$ cat src/rtl/sc_proc_fetch.sv
// Single-cycle processor fetch stage: requests instruction words from imem,
// holds the decoded fields stable, and strobes lock once per committed instruction.
module sc_proc_fetch #(
    parameter int unsigned      DBITS        = 32,
    parameter int unsigned      OP_BIT_WIDTH = 4,
    parameter logic [DBITS-1:0] START_PC     = '0
) (
    input  logic                    clk,
    input  logic                    reset_n,
    input  logic                    run,
    output logic                    imem_req,
    output logic [DBITS-1:0]        imem_addr,
    input  logic                    imem_ack,
    input  logic [31:0]             imem_rdata,
    input  logic                    useImmPc,
    input  logic [DBITS-1:0]        pcIn,
    output logic                    lock,
    output logic [DBITS-1:0]        pcOut,
    output logic [OP_BIT_WIDTH-1:0] op1,
    output logic [OP_BIT_WIDTH-1:0] op2,
    output logic [3:0]              rd,
    output logic [3:0]              rs1,
    output logic [3:0]              rs2,
    output logic [DBITS-1:0]        imm32,
    output logic [31:0]             instRetired
);

    localparam int unsigned IW = 32;
    localparam int unsigned CW = 32;

    localparam logic [1:0] IDLE   = 2'd0;
    localparam logic [1:0] FETCH  = 2'd1;
    localparam logic [1:0] COMMIT = 2'd2;

    logic [1:0]       stateReg;
    logic [1:0]       stateNext;
    logic             loadIr;
    logic             commitNow;

    logic [DBITS-1:0] pcReg;
    logic [DBITS-1:0] pcNext;
    logic [DBITS-1:0] redirectPc;
    logic [IW-1:0]    irReg;
    logic [DBITS-1:0] pcOutReg;
    logic [CW-1:0]    retiredReg;
    logic             imemReqReg;
    logic             lockReg;

    // State register
    always_ff @(posedge clk or negedge reset_n) begin
        if (!reset_n) begin
            stateReg <= IDLE;
        end else begin
            stateReg <= stateNext;
        end
    end

    // Next-state logic; ack only matters while the request is outstanding
    always_comb begin
        stateNext = stateReg;
        loadIr    = 1'b0;
        commitNow = 1'b0;
        case (stateReg)
            IDLE: begin
                if (run) begin
                    stateNext = FETCH;
                end
            end
            FETCH: begin
                if (imem_ack) begin
                    loadIr    = 1'b1;
                    stateNext = COMMIT;
                end
            end
            COMMIT: begin
                commitNow = 1'b1;
                stateNext = run ? FETCH : IDLE;
            end
            default: begin
                stateNext = IDLE;
            end
        endcase
    end

    // Redirect targets are forced word-aligned
    assign redirectPc = pcIn & ~DBITS'(3);
    assign pcNext     = useImmPc ? redirectPc : pcReg + DBITS'(4);

    // Request and commit strobes registered from the next state
    always_ff @(posedge clk or negedge reset_n) begin
        if (!reset_n) begin
            imemReqReg <= 1'b0;
            lockReg    <= 1'b0;
        end else begin
            imemReqReg <= (stateNext == FETCH);
            lockReg    <= (stateNext == COMMIT);
        end
    end

    // Architectural state: pc, instruction register, return address, retire count
    always_ff @(posedge clk or negedge reset_n) begin
        if (!reset_n) begin
            pcReg      <= START_PC;
            irReg      <= '0;
            pcOutReg   <= START_PC + DBITS'(4);
            retiredReg <= '0;
        end else begin
            if (loadIr) begin
                irReg    <= imem_rdata;
                pcOutReg <= pcReg + DBITS'(4);
            end
            if (commitNow) begin
                pcReg      <= pcNext;
                retiredReg <= retiredReg + CW'(1);
            end
        end
    end

    assign imem_req    = imemReqReg;
    assign imem_addr   = pcReg;
    assign lock        = lockReg;
    assign pcOut       = pcOutReg;
    assign instRetired = retiredReg;

    // Decode fields are slices of the held instruction word
    assign op1   = OP_BIT_WIDTH'(irReg[31:28]);
    assign op2   = OP_BIT_WIDTH'(irReg[27:24]);
    assign rd    = irReg[23:20];
    assign rs1   = irReg[19:16];
    assign rs2   = irReg[15:12];
    assign imm32 = {{(DBITS-16){irReg[15]}}, irReg[15:0]};

endmodule

$ cat config.mk
export PLATFORM = ihp-sg13g2
export DESIGN_NAME = sc_proc_fetch
export DESIGN_NICKNAME = d
export VERILOG_FILES = /design/src/rtl/sc_proc_fetch.sv
export SDC_FILE = /design/constraint.sdc
export NUM_CORES = 1
export LEC_CHECK = 0
export BUFFER_PORTS_ARGS = -buffer_cell sg13g2_buf_2
export CAP_MARGIN = 30
export CORE_ASPECT_RATIO = 1.1
export CORE_MARGIN = 20
export CORE_UTILIZATION = 35
export DETAILED_ROUTE_END_ITERATION = 6
export GPL_TIMING_DRIVEN = 0
export PLACE_DENSITY_LB_ADDON = 0.2
export SKIP_LAST_GASP = 1
export SLEW_MARGIN = 20
export SYNTH_ARGS = -nofsm -noshare
export SYNTH_HDL_FRONTEND = slang
export SYNTH_SLANG_ARGS = --single-unit
$ cat constraint.sdc
create_clock -name clk -period 1.1 [get_ports clk]
set_input_delay 0.055 -clock clk [delete_from_list [all_inputs] [get_ports clk]]
set_output_delay 0.055 -clock clk [all_outputs]
set_load 0.01 [all_outputs]
-- Word level (Yosys, flattened, before mapping)
Cells that the tools add are included.
- $add $sub $neg: 2
- reductions and logical operators: 1
- equality and inequality tests: 4
- multiplexer cells: 8
- operators with widths (kind ; count):
    $add A32 B1 Y32 const B ; 1
    $add A32 B3 Y32 const B ; 1
    $mux W32 ; 1
    $pmux W2 S3 ; 1
    $eq A2 B1 Y1 const B ; 2
    $eq A2 B2 Y1 const B ; 2
    $mux W1 ; 4
    $mux W2 ; 2
    $logic_not A2 Y1 ; 1
- register bits: 132
- output and inout port bits: 150
- input port bits: 69
- logic and storage cells: 22

-- Longest topological paths before layout
Gate-level depths: netlist of run 1.
- depth in word-level cells: 3
- depth in mapped cells: 8
- depth with buffers taken out: 4

-- Worst setup path before layout of run 1
OpenSTA, ideal clock, no wires.
- kind: reg-to-reg
- start point: register pcReg[6], in the netlist imem_addr[6]
- end point: register pcOutReg[27], in the netlist pcOut[27]
- path buffers: 4
- stages on the path, launching flop included: 9
- setup time: 0.119 ns
- arrival time: 1.087 ns
- path slack: -0.106 ns
- data required time: 0.981 ns
- clock period less this slack: 1.206 ns
- cell sequence: dfrbpq_1 buf_2 nand3_1 buf_1 or4_1 buf_4 buf_4 or4_1 nand3_1
- longest elaborated chain between the ends: 1
- RTL lines (element ; RTL line ; source):
    start: declaration ; 40 ; logic [DBITS-1:0] pcReg;
    start signal: assignment ; 113 ; pcReg <= pcNext;
    $add A32 B3 Y32 ; 110 ; pcOutReg <= pcReg + DBITS'(4);
    end signal: assignment ; 105 ; pcOutReg <= START_PC + DBITS'(4);
    end signal: assignment ; 110 ;
    end: declaration ; 44 ; logic [DBITS-1:0] pcOutReg;
Every way passes these cells.
A chain may end at the register's enable or synchronous reset.

-- Worst setup path after layout of run 1
- start point: register pcReg[16], in the netlist imem_addr[16]
- end point: register pcReg[27], in the netlist imem_addr[27]
- longest elaborated chain between the ends: 2
- RTL lines (element ; RTL line ; source):
    $add A32 B3 Y32 ; 87 ; assign pcNext = useImmPc ? redirectPc : pcReg + DBITS'(4);
    $mux W32 ; 87 ;
Every way passes these cells.

==> results.yml, run 1 <==
route:
  avgViaCountPerCell: 5.865
  drt_iter0_drc: 410
  wire_per_inst_um: 31.47
  first_pass_iters: 5
  via_count: 7173
  postRouteAntennaNets: 0
  routedLengthmetal2_um: 18220
  drt_wl_total_um: 38490
  wl_metal4_um: 1504
  route.detailed.drc: 0
  routed-wl-metal3_um: 18740
timing:
  postLayoutSetupSlackWorst_ps: -165.0
  achievable-frequency_mhz: 790.5
  fin_crit_sh_pct: 115.0
  remaining_max_slew_budget_at_the_tightest_pin_pct: 89.18
  worstMarginPinSlew_ps: 271.3
  finalMaxSlewViolations: 0
  unrepaired_setup_endpoints_after_global_routing: "yes"
  timing.final.hold_violations: 0
  period_minus_slack_ps: 1265
  count_of_endpoints_failing_setup_in_the_final_report: 55
  max_fanout_violation_count: 1
  finClkSkew_ps: 8.789
power:
  clockPowerShare_pct: 32.1
  vdd_ir_drop_max_mv: 12.55
  p_seq_share_pct: 42.0
  p_leak_uw: 1.056
  power-per-cell-area_mw_per_mm2: 1001
  p_int_uw: 14560
  comb_power_share_pct: 25.9
  power.share.switching_pct: 24.41
  switching_power_uw: 4702
  design_power_total_uw: 19260
floorplanning:
  num_tap_cells: 0
  placementRows: 50
  design.core.area_mm2: 0.03339
  io_pins: 219
  die_h_um: 234.6
  start_util_pct: 36.10
  chipWidth_um: 216.9
  die_area_mm2: 0.05090
synthesis:
  most_instantiated_library_cell_after_synthesis: "dfrbpq_1"
  most_common_flop_cell_mapped_by_yosys: "dfrbpq_1"
  synth-seq-area-share_pct: 51.21
  yosys-top-cells-area: "dfrbpq_1 51%, mux2_1 5.1%, xnor2_1 4.5%, nand3_1 4.3%, o21ai_1 4.3%"
  synth_cell_type_count: 31
  postSynthRegisterBits: 126
  synth.cell_area_mm2: 0.01205
  post_synth_inst_count: 707
  synthesis.yosys.warnings: 1
  commonest_cells_in_the_synthesized_netlist: "126 x dfrbpq_1, 71 x nand2_1, 61 x buf_1, 57 x nand3_1, 57 x o21ai_1"
  synth_top_area_share_pct: 51.21
  synth.avg_cell_area_um2: 17.05
  synth_area_leader_cell: "dfrbpq_1"
run:
  max_cap_violations: 0
final_layout:
  final-seq-area_mm2: 0.006234
  number_of_filler_cells_placed_in_the_layout: 1759
  final_cell_area_mm2: 0.01925
  finish.utilization_pct: 57.65
  diodes: 0
  finalNetCount: 1286
  multi_input_area_mm2: 0.005187
  drive_gt1_share_pct: 35.98
  area.growth.synth_to_final_pct: 59.67
placed_design:
  place.detailed.hpwl_um: 27300
  detailedPlace.worstSlack_ps: -572.7
  finalWeightedCongestion: 0.6315
  postPlaceCellArea_mm2: 0.01469
  portBuffers: 211
clocking:
  clk-insertion-delay-late_ps: 370
  clock_path_buffers: 3
  numClockSinks: 126
  cts_tree: "built"
  cts_htree_levels: 5
  clk_transition_reported_paths_ps: 20
  cts_buffers: 49
  cts-root-buf: "buf_8"
global_route:
  overflow: 0
  globalRouteTotalUtil_pct: 9.843
  first_global_vias: 7317
  grt_start_max_net_pins: 17
  number_of_antenna_violations_at_the_first_check_in_global_routing: 0
  grt_pass1_wl_um: 55790
worst_setup_path:
  reg2reg_from: "imem_addr[16]"
  path_class: "flip-flop to flip-flop"
  startpoint_type: "flip-flop"
  worst-path-buf-inv: 4
  worst-r2r-cell-count: 8
  cp-end-kind: "flip-flop"
  worstPathRequired_ps: 1330
  worst_ep_arrival_time_ps: 1490
  path_delay_family: "simple AND/OR/NAND/NOR gates"
  setup.reg_to_reg.worst_slack_ps: -160
  crit_path_max_incr_delay_ps: 260
  critPathMaxFanout: 8
  critical-path-slowest-cell: "or4_1"
  cp_cell_sequence: "buf_8 > nand4_1 > or4_1 > buf_8 > buf_16 > buf_16 > o21ai_1 > nand4_1"
  reg2reg_to: "imem_addr[27]"
hold_path:
  hp-class: "input port to flip-flop"
  hold_path.startpoint: "useImmPc"
  whs_path_depth: 5
  hold_path_end: "imem_addr[12]"
status:
  outcome: "complete, but fails checks"
  failing_checks: "max-fanout violations, negative setup slack"
==> kinds of logic after synthesis <==
group	Yosys count	synth area share [%]
other cells	1	0.06022
flops	126	51.21
buf+inv	116	7.602
compound gates	82	6.590
simple gates	300	23.63
mux	34	5.118
xor+xnor	48	5.781
==> final cells by class <==
type                            count  area share, %
Buffer                             67          3.988
Clock buffer                       55          8.042
Clock inverter                      2        0.05657
Inverter                           29         0.8579
Multi-Input combinational cell    464          26.95
Sequential cell                   126          32.39
Tie cell                            4         0.1508
Timing Repair Buffer              476          27.56
==> placed cells by master, fill, tap and decap left out, types with 2 or more instances in the layout <==
cell             n
nor3_2           7
nand3b_1         4
nand4_1         41
dlygate4sd3_1   65
buf_16          21
nand2b_1         7
a22oi_1         10
nor2_2           4
buf_2          245
inv_1           29
buf_1          168
or2_1            3
nor2_1          40
nand3_1         57
and4_2           3
and3_1           4
a221oi_1         2
dfrbpq_2        34
and2_1           3
nand2_2          5
nor4_2          15
nor2b_2          2
nand2_1         66
buf_4           19
and4_1           2
xor2_1          11
nor3_1           9
o21ai_1         57
nor4_1           2
or4_1           24
mux2_1          34
xnor2_1         37
tielo            4
dfrbpq_1        92
a21oi_1          6
a21o_1           6
buf_8           80
==> worst max path at each step <==
stage	startpoint	end	slack, ps	cells past startpoint
2_1_floorplan	imem_addr[15]	pcOut[27]	-40	7
3_3_place_gp	reset_n	irReg[24]	-910	1
3_5_place_dp	imem_addr[14]	imem_addr[26]	-570	9
4_1_cts	imem_addr[14]	imem_addr[26]	-180	7
5_1_grt	imem_addr[16]	imem_addr[27]	-230	8
6_report	imem_addr[16]	imem_addr[27]	-160	8
==> per-stage QoR <==
step / setup TNS (ps) / hold WS [ps] / std cells
2_1_floorplan: -225.0 / 152.0 / 710
3_3_place_gp: -128140 / 237.4 / 921
3_5_place_dp: -36090 / 235.0 / 983
4_1_cts: -3869 / 114.1 / 1180
5_1_grt: -8146 / 169.8 / 1223
6_report: -4516 / 141.9 / 1223
==> power by group through the flow <==
stage | Combinational, uW | Clock [uW] | Sequential (uW)
2_1_floorplan | 1860 | 0 | 8220
3_3_place_gp | 3760 | 0 | 8080
3_5_place_dp | 3880 | 0 | 8070
4_1_cts | 4710 | 6230 | 8040
5_1_grt | 5370 | 6480 | 8170
6_report | 4990 | 6190 | 8080
==> tightest hold or removal path, cell delays in order <==
cell,delay (ps)
buf_1,60
buf_1,120
nand2_1,110
nor2_1,50
a221oi_1,50
==> layer usage <==
metal / vias up / part of all wire, % / global-route usage [%]
Metal2: 3375 / 47 / 22.99
Metal4: 6 / 3.9 / 0.2365
Metal5: - / 0.062 / 0
Metal3: 221 / 49 / 16.82
Metal1: 3571 / - / -
==> state kept, by name, indices dropped and copies added, names as in the netlist <==
signal / count
instRetired: 32
pcOut: 30
stateReg: 1
irReg: 32
imem_addr: 30
lock: 1
==> what timing repair did <==
action / in CTS / in global routing
endpoints found under the setup margin: 113 / 115
pin swaps: 80 / 73
hold endpoints to repair: 63 / 0
resized for setup: 154 / 68
setup buffers: 96 / 56
hold buffers: 65 / 0
Power figures use the tool's default switching activity.
==> run 2: changes to the inputs <==
Settings changed: PLACE_DENSITY_LB_ADDON 0.2 to default.
==> run 2 against run 1 <==
Compared with the run above:
- the flow still finishes with violations (max-fanout violations, negative setup slack)
- global-route usage about the same
- sequential power about the same
- clock power about the same
- register-to-register slack better by 30 ps
- count of clock-buffer cells in the layout stayed put
- utilization is 1.1 points higher
- cell area up 1.9%
- worst hold slack better by 12 ps
- combinational power is 0.8% higher
- cell count shrank 0.25%
- critical path type unchanged
- largest cell class is now buffers
==> results.yml, run 2 (synthesis gave the netlist of run 1 again) <==
status:
  outcome: "complete, but fails checks"
  failing_checks: "max-fanout violations, negative setup slack"
final_layout:
  diodes: 0
  final_cell_count_no_fill: 1220
  layout.cells.most_common: "buf_2"
  drive_gt1_share_pct: 36.23
  mostFrequentLayoutCells: "241 x buf_2, 165 x buf_1, 92 x dfrbpq_1, 70 x buf_8, 66 x nand2_1"
  finalNetCount: 1283
  area.growth.synth_to_final_pct: 62.68
  final_cell_area_mm2: 0.01961
route:
  wl_metal4_um: 1892
  route.detailed.drc: 0
  avgViaCountPerCell: 5.971
  drt_wl_total_um: 39000
  via_count: 7285
  drt_iter0_drc: 401
  routed-wl-metal3_um: 18250
  routedLengthmetal2_um: 18850
  wire_per_inst_um: 31.96
  postRouteAntennaNets: 0
  first_pass_iters: 5
timing:
  postLayoutSetupSlackWorst_ps: -133.9
  count_of_endpoints_failing_setup_in_the_final_report: 59
  timing.final.hold_violations: 0
  setup_total_negative_slack_ps: -3583
  remaining_max_slew_budget_at_the_tightest_pin_pct: 89.78
  period_minus_slack_ps: 1234
  timing.hold.ws_ps: 153.6
  finalMaxSlewViolations: 0
  finClkSkew_ps: 5.058
  fin_crit_sh_pct: 112.2
  max_fanout_violation_count: 1
  worstMarginPinSlew_ps: 256.2
  achievable-frequency_mhz: 810.4
  unrepaired_setup_endpoints_after_global_routing: "yes"
clocking:
  cts_htree_levels: 5
  clk_transition_reported_paths_ps: 30
  clk-insertion-delay-late_ps: 360
  clock_path_buffers: 3
  cts_tree: "built"
  cts_buffers: 49
  numClockSinks: 126
  cts-root-buf: "buf_8"
worst_setup_path:
  worstPathRequired_ps: 1320
  worst-r2r-cell-count: 8
  cp_cell_sequence: "buf_8 > nand4_1 > or4_1 > buf_8 > buf_16 > buf_16 > o21ai_1 > nand4_1"
  critPathMaxFanout: 8
  reg2reg_from: "imem_addr[14]"
  worstSetupPathDepth: 8
  worst_ep_arrival_time_ps: 1460
  worst-path-buf-inv: 4
  path_delay_family: "simple AND/OR/NAND/NOR gates"
  path_class: "flip-flop to flip-flop"
  reg2reg_to: "imem_addr[27]"
  crit_path_max_incr_delay_ps: 240
  setup.reg_to_reg.worst_slack_ps: -130
  startpoint_type: "flip-flop"
  critical-path-slowest-cell: "or4_1"
  cp-end-kind: "flip-flop"
global_route:
  first_global_vias: 7420
  globalRouteTotalUtil_pct: 9.805
  overflow: 0
  grt_start_max_net_pins: 17
  grt_pass1_wl_um: 56110
  number_of_antenna_violations_at_the_first_check_in_global_routing: 0
run:
  max_cap_violations: 0
power:
  power-per-cell-area_mw_per_mm2: 984.6
  vdd_ir_drop_max_mv: 14.55
  p_leak_uw: 1.057
hold_path:
  hold_path_end: "imem_addr[12]"
  whs_path_depth: 5
  hp-class: "input port to flip-flop"
  hold_path.startpoint: "useImmPc"
floorplanning:
  design.core.area_mm2: 0.03339
  chipWidth_um: 216.9
  die_h_um: 234.6
  placementRows: 50
  die_area_mm2: 0.05090
  start_util_pct: 36.10
  num_tap_cells: 0
  io_pins: 219
placed_design:
  dpl.cell_count: 983
  portBuffers: 211
  place.detailed.hpwl_um: 27010
  finalWeightedCongestion: 0.6307
  postPlaceCellArea_mm2: 0.01469
[run 2: changes by cell type in the layout (fill, tap and decap cells not counted)]
cell	change
and4_1	+1
a21oi_2	+1
nor3_2	+1
buf_1	-3
nor4_1	-1
buf_2	-4
nor3_1	-1
and4_2	-1
a21oi_1	-1
nor4_2	+1
buf_16	+14
buf_8	-10
[run 2: worst max-delay path by stage]
| stage | slack [ps] | from | endpoint |
|---|---|---|---|
| after floorplan | -40 | imem_addr[15] | pcOut[27] |
| after global placement | -880 | reset_n | irReg[20] |
| after detailed placement | -540 | imem_addr[14] | imem_addr[26] |
| after CTS | -140 | imem_addr[16] | imem_addr[23] |
| after global routing | -210 | imem_addr[13] | imem_addr[25] |
| final | -130 | imem_addr[14] | imem_addr[27] |
[run 2: power breakdown]
group / internal, uW / switching, uW / total, uW
logic: 2600 / 2430 / 5030
clock network: 4370 / 1810 / 6180
registers: 7590 / 498 / 8090
[run 2: tightest hold or removal path, stage by stage]
cell	delay [ps]
buf_1	80
buf_1	130
nand2_1	80
nor2_1	50
a221oi_1	50
[run 2: stage by stage]
step                      total power (uW)  worst slack (ps)  util (%)
after detailed placement             11940            -544.3     43.99
after global routing                 20040            -210.1     58.73
after global placement               11810            -875.1     42.65
final                                19310            -133.9     58.73
after floorplan                      10080            -44.66         -
after CTS                            18850            -143.9     55.97
[run 2: per-layer routing]
metal | global-route usage (%) | vias up | part of all wire [%]
Metal1 | - | 3576 | -
Metal2 | 22.84 | 3431 | 48
Metal3 | 16.58 | 274 | 47
Metal4 | 0.5255 | 4 | 4.9
Metal5 | 0 | - | 0.023
[run 2: what timing repair did]
item,4_1_cts,5_1_grt
pin swaps,78,60
hold endpoints to repair,63,0
hold buffers,65,0
setup buffers,80,57
cloned,0,0
resized for setup,161,77
endpoints found under the setup margin,131,119
[run 2: area by class of cell]
type	count	area, um2
multi-input combinational	464	5209
sequential	126	6234
tie	4	29.03
buffer	69	990.7
timing repair buffer	471	5421
clock buffer	55	1548
inverter	29	165.1
fill	1682	13780
clock inverter	2	10.89
==> run 3: changes to the inputs <==
==> constraint.sdc (replaced) <==
create_clock -name clk -period 1.1 [get_ports clk]
set_input_delay 0.22 -clock clk [delete_from_list [all_inputs] [get_ports clk]]
set_output_delay 0.22 -clock clk [all_outputs]
set_load 0.01 [all_outputs]
==> run 3 against run 2 <==
Compared with the run above:
- register-to-register slack worse by 80 ps
- die area unchanged
- the flow still finishes with violations (max-fanout violations, negative setup slack)
- via count fell by 2.9%
- global-route usage shrank 0.44 points
==> results.yml, run 3 (synthesis gave the netlist of run 1 again) <==
global_route:
  overflow: 0
  grt_pass1_wl_um: 53500
  number_of_antenna_violations_at_the_first_check_in_global_routing: 0
  first_global_vias: 7119
  globalRouteTotalUtil_pct: 9.363
  grt_start_max_net_pins: 17
route:
  wl_metal4_um: 1790
  drt_iter0_drc: 375
  routed-wl-metal3_um: 18050
  routedLengthmetal2_um: 17610
  first_pass_iters: 5
  avgViaCountPerCell: 6.111
  via_count: 7071
  wire_per_inst_um: 32.44
  route.detailed.drc: 0
  drt_wl_total_um: 37530
  postRouteAntennaNets: 0
worst_setup_path:
  critPathMaxFanout: 8
  worst_ep_arrival_time_ps: 1540
  startpoint_type: "flip-flop"
  worst-path-buf-inv: 4
  cp_cell_sequence: "buf_8 > nand4_1 > or4_1 > buf_8 > buf_16 > buf_16 > o21ai_1 > nand4_1"
  path_delay_family: "simple AND/OR/NAND/NOR gates"
  path_class: "flip-flop to flip-flop"
  worstPathRequired_ps: 1320
  cp-end-kind: "flip-flop"
  critical-path-slowest-cell: "or4_1"
  crit_path_max_incr_delay_ps: 270
timing:
  count_of_endpoints_failing_setup_in_the_final_report: 54
  achievable-frequency_mhz: 760.4
  finalMaxSlewViolations: 0
  finClkSkew_ps: 5.482
  timing.final.hold_violations: 0
  worstMarginPinSlew_ps: 269.4
  unrepaired_setup_endpoints_after_global_routing: "yes"
  max_fanout_violation_count: 1
  setup_total_negative_slack_ps: -4157
  postLayoutSetupSlackWorst_ps: -215.1
  fin_crit_sh_pct: 119.6
  period_minus_slack_ps: 1315
  timing.hold.ws_ps: 27.88
  remaining_max_slew_budget_at_the_tightest_pin_pct: 89.25
placed_design:
  portBuffers: 211
  finalWeightedCongestion: 0.6307
  dpl.cell_count: 983
  place.detailed.hpwl_um: 27010
floorplanning:
  design.core.area_mm2: 0.03339
  die_area_mm2: 0.05090
  num_tap_cells: 0
  placementRows: 50
  start_util_pct: 36.10
  chipWidth_um: 216.9
  io_pins: 219
  die_h_um: 234.6
clocking:
  cts_tree: "built"
  numClockSinks: 126
  cts-root-buf: "buf_8"
  cts_buffers: 49
  cts_htree_levels: 5
  clk_transition_reported_paths_ps: 30
  clk-insertion-delay-late_ps: 370
  ctsHoldBuffers: 0
  clock_path_buffers: 3
final_layout:
  final_cell_count_no_fill: 1157
  layout.cells.most_common: "buf_2"
  finalNetCount: 1220
  area.growth.synth_to_final_pct: 55.01
  multi_input_area_mm2: 0.005209
  number_of_filler_cells_placed_in_the_layout: 1772
  diodes: 0
  drive_gt1_share_pct: 38.89
  mostFrequentLayoutCells: "243 x buf_2, 160 x buf_1, 91 x dfrbpq_1, 72 x buf_8, 66 x nand2_1"
  final-seq-area_mm2: 0.006236
run:
  max_cap_violations: 0
power:
  vdd_ir_drop_max_mv: 15.01
  p_leak_uw: 1.093
  power-per-cell-area_mw_per_mm2: 1031
  design_power_total_uw: 19260
status:
  failing_checks: "max-fanout violations, negative setup slack"
  outcome: "complete, but fails checks"
hold_path:
  hp-class: "input port to flip-flop"
run 3: routing by layer:
metal,GRT usage (%),vias to the layer above,share of wire [%]
Metal1,-,3447,-
Metal2,20.98,3350,47
Metal3,16.44,266,48
Metal4,0.5343,8,4.8
Metal5,0,-,0.23
run 3: stage by stage:
stage	instance area (um2)	worst slack, ps	util, %
final	18680	-215.1	55.96
after global placement	14240	-1040	42.65
after CTS	17650	-143.9	52.86
after global routing	18680	-269.1	55.96
after floorplan	12320	-44.66	-
after detailed placement	14690	-598.4	43.99
run 3: power by group:
group / internal (uW) / switching, uW / total, uW
Clock: 4370 / 1790 / 6160
Combinational: 2600 / 2400 / 4990
Sequential: 7600 / 511 / 8110
Total: 14600 / 4700 / 19300
run 3: layout make-up:
class	instances	share of cell area (%)
flip-flops and latches	126	33.38
multi-input cells	464	27.88
repair buffers	409	23.97
clock buffers	55	8.284
plain buffers	68	5.390
inverters	29	0.8837
tie cells	4	0.1554
clock inverters	2	0.05827
run 3: tightest hold or removal path: stages:
cell,delay (ps)
buf_2,60
nand3_1,40
nand2_1,40
run 3: timing repair:
action,in CTS,in global routing
gates resized for setup,167,94
setup buffers,81,61
pin swaps,78,76
setup endpoints to repair,137,121
endpoints found under the hold margin,0,0
run 3: worst paths after layout:
kind                                  from         endpoint  slack [ps]  cells past startpoint
max                          imem_addr[14]    imem_addr[27]        -220                      8
min                                pcIn[2]     imem_addr[2]          30                      3
max reg2reg                  imem_addr[14]    imem_addr[27]        -220                      8
min reg2reg                instRetired[31]  instRetired[31]         280                      1
max in group asynchronous          reset_n         pcOut[4]         100                      6
min in group asynchronous          reset_n    imem_addr[17]         450                      3
